`config.mk`:
```
export PLATFORM = asap7
export DESIGN_NAME = dirty_tracker
export DESIGN_NICKNAME = d
export VERILOG_FILES = /design/src/rtl/dirty_tracker.sv
export SDC_FILE = /design/constraint.sdc
export NUM_CORES = 1
export LEC_CHECK = 0
export ABC_AREA = 1
export BUFFER_PORTS_ARGS = -buffer_cell BUFx2_ASAP7_75t_R
export CAP_MARGIN = 20
export CORE_MARGIN = 1
export CORE_UTILIZATION = 36
export CORNER = WC
export DETAILED_ROUTE_END_ITERATION = 8
export SYNTH_ARGS = -nofsm -noshare
export SYNTH_HDL_FRONTEND = slang
export SYNTH_SLANG_ARGS = --single-unit
export TNS_END_PERCENT = 1
```
`constraint.sdc`:
```
# times in ps, capacitances in fF
create_clock -name clock -period 600 [get_ports clock]
set_input_delay 90 -clock clock [delete_from_list [all_inputs] [get_ports clock]]
set_output_delay 90 -clock clock [all_outputs]
set_load 5 [all_outputs]
```
`src/rtl/dirty_tracker.sv`:
```
// dirty_tracker: per-line dirty/valid tracking with an evict/write-back FSM; line updates land one edge after the request.
// wbReq is held until wbAck (no timeout); evictReq while busy is dropped; DIRTY_TRACKER_FLUSH_EN adds a flush scan.
module dirty_tracker #(
  parameter int NUM_LINES = 4,
  parameter int IDX_W     = 2
) (
  input  logic                 clock,
  input  logic                 resetn,
  input  logic                 cpuWren,
  input  logic [IDX_W-1:0]     cpuIdx,
  input  logic                 fillWren,
  input  logic [IDX_W-1:0]     fillIdx,
  input  logic                 evictReq,
  input  logic [IDX_W-1:0]     evictIdx,
  input  logic                 wbAck,
  output logic                 wbReq,
  output logic [IDX_W-1:0]     wbIdx,
  output logic                 evictDone,
  output logic                 busy,
  output logic [NUM_LINES-1:0] dirty,
  output logic [NUM_LINES-1:0] valid,
`ifdef DIRTY_TRACKER_FLUSH_EN
  input  logic                 flushReq,
  output logic                 flushDone,
`endif
  output logic [IDX_W:0]       dirtyCount
);

`ifdef DIRTY_TRACKER_FLUSH_EN
  typedef enum logic [1:0] {IDLE, WB, DONE, FLUSH_SCAN} state_t;
  localparam logic [IDX_W-1:0] LAST_IDX = IDX_W'(NUM_LINES - 1);
  logic             flushing;
  logic [IDX_W-1:0] scan_idx;
`else
  typedef enum logic [1:0] {IDLE, WB, DONE} state_t;
`endif

  state_t           state;
  logic [IDX_W-1:0] line_idx;
  logic             rewritten;

  logic                 cpu_hit_wb;
  logic                 ack_clr;
  logic                 inval;
  logic [NUM_LINES-1:0] dirty_nxt;
  logic [NUM_LINES-1:0] valid_nxt;
  logic [IDX_W:0]       cnt_nxt;

  // A CPU write to the line under eviction keeps it dirty and valid: its new data postdates the write-back.
  assign cpu_hit_wb = cpuWren && (cpuIdx == wbIdx);
  assign ack_clr    = (state == WB) && wbAck && !rewritten && !cpu_hit_wb;
  assign inval      = (state == DONE) && !rewritten;

  always_comb begin
    dirty_nxt = dirty;
    valid_nxt = valid;
    cnt_nxt   = '0;
    for (int i = 0; i < NUM_LINES; i++) begin
      if (ack_clr && (wbIdx == IDX_W'(i)))
        dirty_nxt[i] = 1'b0;
      if (inval && (line_idx == IDX_W'(i)))
        valid_nxt[i] = 1'b0;
      if (fillWren && (fillIdx == IDX_W'(i))) begin
        valid_nxt[i] = 1'b1;
        dirty_nxt[i] = 1'b0;
      end
      if (cpuWren && (cpuIdx == IDX_W'(i))) begin
        valid_nxt[i] = 1'b1;
        dirty_nxt[i] = 1'b1;
      end
      cnt_nxt = cnt_nxt + {{IDX_W{1'b0}}, dirty_nxt[i]};
    end
  end

  always_ff @(posedge clock or negedge resetn) begin
    if (!resetn) begin
      dirty      <= '0;
      valid      <= '0;
      dirtyCount <= '0;
    end else begin
      dirty      <= dirty_nxt;
      valid      <= valid_nxt;
      dirtyCount <= cnt_nxt;
    end
  end

  always_ff @(posedge clock or negedge resetn) begin
    if (!resetn) begin
      state     <= IDLE;
      wbReq     <= 1'b0;
      wbIdx     <= '0;
      line_idx  <= '0;
      rewritten <= 1'b0;
      evictDone <= 1'b0;
      busy      <= 1'b0;
`ifdef DIRTY_TRACKER_FLUSH_EN
      flushing  <= 1'b0;
      scan_idx  <= '0;
      flushDone <= 1'b0;
`endif
    end else begin
      evictDone <= 1'b0;
`ifdef DIRTY_TRACKER_FLUSH_EN
      flushDone <= 1'b0;
`endif
      case (state)
        IDLE: begin
          if (evictReq) begin
            busy      <= 1'b1;
            line_idx  <= evictIdx;
            rewritten <= cpuWren && (cpuIdx == evictIdx);
            if (dirty[evictIdx]) begin
              state <= WB;
              wbReq <= 1'b1;
              wbIdx <= evictIdx;
            end else begin
              state <= DONE;
            end
          end
`ifdef DIRTY_TRACKER_FLUSH_EN
          else if (flushReq) begin
            state    <= FLUSH_SCAN;
            busy     <= 1'b1;
            flushing <= 1'b1;
            scan_idx <= '0;
          end
`endif
        end
        WB: begin
          if (cpu_hit_wb)
            rewritten <= 1'b1;
          if (wbAck) begin
            wbReq <= 1'b0;
`ifdef DIRTY_TRACKER_FLUSH_EN
            if (flushing) begin
              if (scan_idx == LAST_IDX) begin
                state     <= IDLE;
                busy      <= 1'b0;
                flushing  <= 1'b0;
                flushDone <= 1'b1;
              end else begin
                state    <= FLUSH_SCAN;
                scan_idx <= scan_idx + IDX_W'(1);
              end
            end else begin
              state <= DONE;
            end
`else
            state <= DONE;
`endif
          end
        end
        DONE: begin
          state     <= IDLE;
          busy      <= 1'b0;
          evictDone <= 1'b1;
          rewritten <= 1'b0;
        end
`ifdef DIRTY_TRACKER_FLUSH_EN
        FLUSH_SCAN: begin
          // Flush writes back but never invalidates, so it bypasses DONE.
          if (dirty[scan_idx]) begin
            state     <= WB;
            wbReq     <= 1'b1;
            wbIdx     <= scan_idx;
            line_idx  <= scan_idx;
            rewritten <= cpuWren && (cpuIdx == scan_idx);
          end else if (scan_idx == LAST_IDX) begin
            state     <= IDLE;
            busy      <= 1'b0;
            flushing  <= 1'b0;
            flushDone <= 1'b1;
          end else begin
            scan_idx <= scan_idx + IDX_W'(1);
          end
        end
`endif
        default: begin
          state <= IDLE;
          busy  <= 1'b0;
          wbReq <= 1'b0;
        end
      endcase
    end
  end

endmodule
```
==> results.py <==
metrics = {
    "status": {
        "run_status": "completed",
    },
    "grt": {
        "grt_pass1_vias": 1220,
        "grt.total_usage": 0.0530,
        "grt-ovfl-total": 0,
        "grt_pass1_wl_um": 529,
        "grt_max_degree": 22,
    },
    "clock_tree": {
        "cts_sinks": 21,
        "ctsHoldBuffers": 0,
        "htree_levels": 1,
        "cts_buffer_depth": 2,
        "cts_setup_buffers": 0,
        "cts_made_buffers": 3,
        "cts_tree": "built",
        "clkTransAtPathRegs_ps": 54,
        "cts_root_buf": "BUFx2",
        "cts_resized": 0,
        "clkLatencyLatePin_ps": 69,
    },
    "cells_and_area": {
        "num_antenna_cells": 0,
        "fin_area_um2": 22.6,
        "nets": 203,
        "n_fill_cell": 283,
        "area_growth_pct": 25.5,
        "drive_above_1_share": 0.270,
        "stdcell_count": 239,
    },
    "drt": {
        "drc": 0,
        "via_per_inst": 5.33,
        "dr.pass1.iters": 2,
        "dr.first_iter.drc_count": 14,
        "drt_wl_total_um": 329,
        "avgRoutedWirePerCell_um": 1.38,
        "final_antenna_net_count": 0,
        "num_vias": 1273,
    },
    "pwr": {
        "switching_share": 0.443,
        "power_leakage_uw": 0.189,
        "clockPowerShare": 0.086,
        "p_per_area_nw_per_um2": 7610,
        "p_int_uw": 95.6,
        "pwr-share-seq": 0.360,
        "peakVddDrop_v": 0.00110,
        "combPwrFrac": 0.555,
        "power_switching_uw": 76.1,
    },
    "timing": {
        "rsz0062_at_grt": "no",
        "finalSetupTns_ps": 0,
        "worstMarginPinSlew_ps": 145,
        "period_share": 0.914,
        "skew_ps": 6.73,
        "relSlewSlack": 0.546,
        "whs_ps": 31.2,
        "setup_violations": 0,
        "drv_slew": 0,
        "hold_viol_final": 0,
        "fin_crit_ps": 548,
        "setup_ws_ps": 51.7,
        "fmax_ghz": 1.82,
    },
    "worst_setup_path": {
        "cp_data_required_time_ps": 642,
        "end_kind": "register",
        "r2r_slack_ps": 52,
        "max_stage_delay_ps": 132,
        "cp.depth": 9,
        "r2r_start": "state[0]",
        "startpoint_type": "register",
        "crit_slowest_cell": "DFFASRHQNx1",
        "worst-path-buf-inv": 1,
        "crit_start": "state[0]",
        "reg2reg_to": "dirtyCount[1]",
        "critPathCapture": "dirtyCount[1]",
        "arrival_ps": 590,
        "cp_top_family": "flip-flops",
        "reg2reg_depth": 9,
        "critPathKind": "register to register",
        "path_max_fanout": 5,
        "cp_cell_sequence": "INVx3, NAND2x1, NOR2x1, OAI21x1, OR3x1, AO21x1, FAx1, AOI21x1, XOR2x1",
    },
    "floorplanning": {
        "core_area_um2": 47.4,
        "start_util": 0.380,
        "io-pin-count": 28,
        "die_x_um": 9.07,
        "rows": 25,
        "die_area_um2": 82.2,
        "die_y_um": 9.07,
    },
    "yosys": {
        "yosys-top-cells-area": "DFFASRHQNx1 (44%), INVx1 (7.1%), NOR2x1 (6.8%), OR3x1 (5.8%), AO21x1 (5.3%)",
        "synth_cells": 137,
        "yosys_warnings": 1,
        "netlist_area_um2": 18.0,
        "ys_seq_area_frac": 0.442,
        "synth_top_cell_by_area": "DFFASRHQNx1",
        "synth-seq-cells": 21,
        "synth_cell_type_count": 25,
        "synth_top_area_share": 0.442,
        "synthFlopType": "DFFASRHQNx1",
        "synth_commonest_cells": "INVx1 (29), DFFASRHQNx1 (21), NOR2x1 (14), OR3x1 (12), AO21x1 (11)",
        "synthArstFlopShare": 1.00,
        "synth_most_common_cell": "INVx1",
        "avgSynthCellArea_um2": 0.131,
    },
    "job": {
        "cap_violations": 0,
    },
    "placement": {
        "globalplace.congestion": 0.498,
        "io_buffers": 27,
        "pre_cts_ws_ps": 54.2,
        "place_inst": 235,
        "place.detailed.hpwl_um": 273,
        "placedInstanceArea_um2": 22.3,
    },
    "min_path": {
        "hp-class": "input pin to async pin",
    },
}
[how the worst min path moves through the flow]
stage / start / endpoint / slack (ps) / cells after the start
6_report: resetn / wbReq / 31 / 1
5_1_grt: resetn / evictDone / 30 / 1
4_1_cts: resetn / valid[2] / 32 / 1
3_5_place_dp: wbReq / wbReq / 86 / 1
3_3_place_gp: wbReq / wbReq / 85 / 1
2_1_floorplan: resetn / busy / 62 / 0
[stage by stage]
stage	total power [µW]	utilization
CTS	173	0.477
detailed placement	159	0.470
floorplan	139	-
global route	179	0.477
global placement	158	0.470
finish	172	0.477
[cells by family after synthesis]
kind of cell / share of synthesized area
other: 0.00243
flip-flops: 0.442
AND/OR/NAND/NOR: 0.263
AO/OA/AOI/OAI: 0.143
adder cells (fa/ha/maj): 0.0113
buffers and inverters: 0.0908
XOR/XNOR: 0.0470
[registers in the layout, indices dropped and copies added (netlist names)]
name and cells:
wbIdx 2, evictDone 1, valid 4, dirtyCount 3
state 2, dirty 4, wbReq 1, rewritten 1
line_idx 2, busy 1
[power groups by stage]
stage,clock (µW),sequential (µW),combinational [µW]
2_1_floorplan,0,62.4,76.9
3_3_place_gp,0,62.8,95.3
3_5_place_dp,0,63.0,96.0
4_1_cts,15.2,61.9,96.3
5_1_grt,16.2,62.8,100
6_report,14.7,61.8,95.3
[cells in the final DEF (no fill, tap or decap), types with 3 or more instances in the layout]
cell,synthesis,final
AOI21x1,5,5
AND3x1,9,9
INVx1,29,29
DFFASRHQNx1,21,21
BUFx2,1,34
NAND2x1,6,6
OR3x1,12,12
NOR2x1,14,14
OAI21x1,4,4
TIEHIx1,1,21
AND2x2,5,5
AO21x1,11,11
OA21x2,3,3
[area by class of cell]
type,count,area (µm²),share of cell area
Clock buffer,4,0.292,0.0129
Inverter,31,1.41,0.0626
Multi-Input combinational cell,82,8.35,0.370
Sequential cell,21,7.96,0.352
Tap cell,50,1.46,0.0646
Tie cell,21,0.919,0.0407
Timing Repair Buffer,30,2.19,0.0968
[metal layers]
metal | global-route usage | share of wire | wire length (µm) | vias up
M7 | 0 | 0 | 0 | -
M6 | 0 | 0 | 0 | 0
M5 | 0.0233 | 0.052 | 17 | 0
M4 | 0.0238 | 0.12 | 38 | 18
M3 | 0.0950 | 0.46 | 152 | 68
M2 | 0.119 | 0.37 | 121 | 683
M1 | - | - | - | 504
Note: power is estimated with default switching activity, not from simulation.
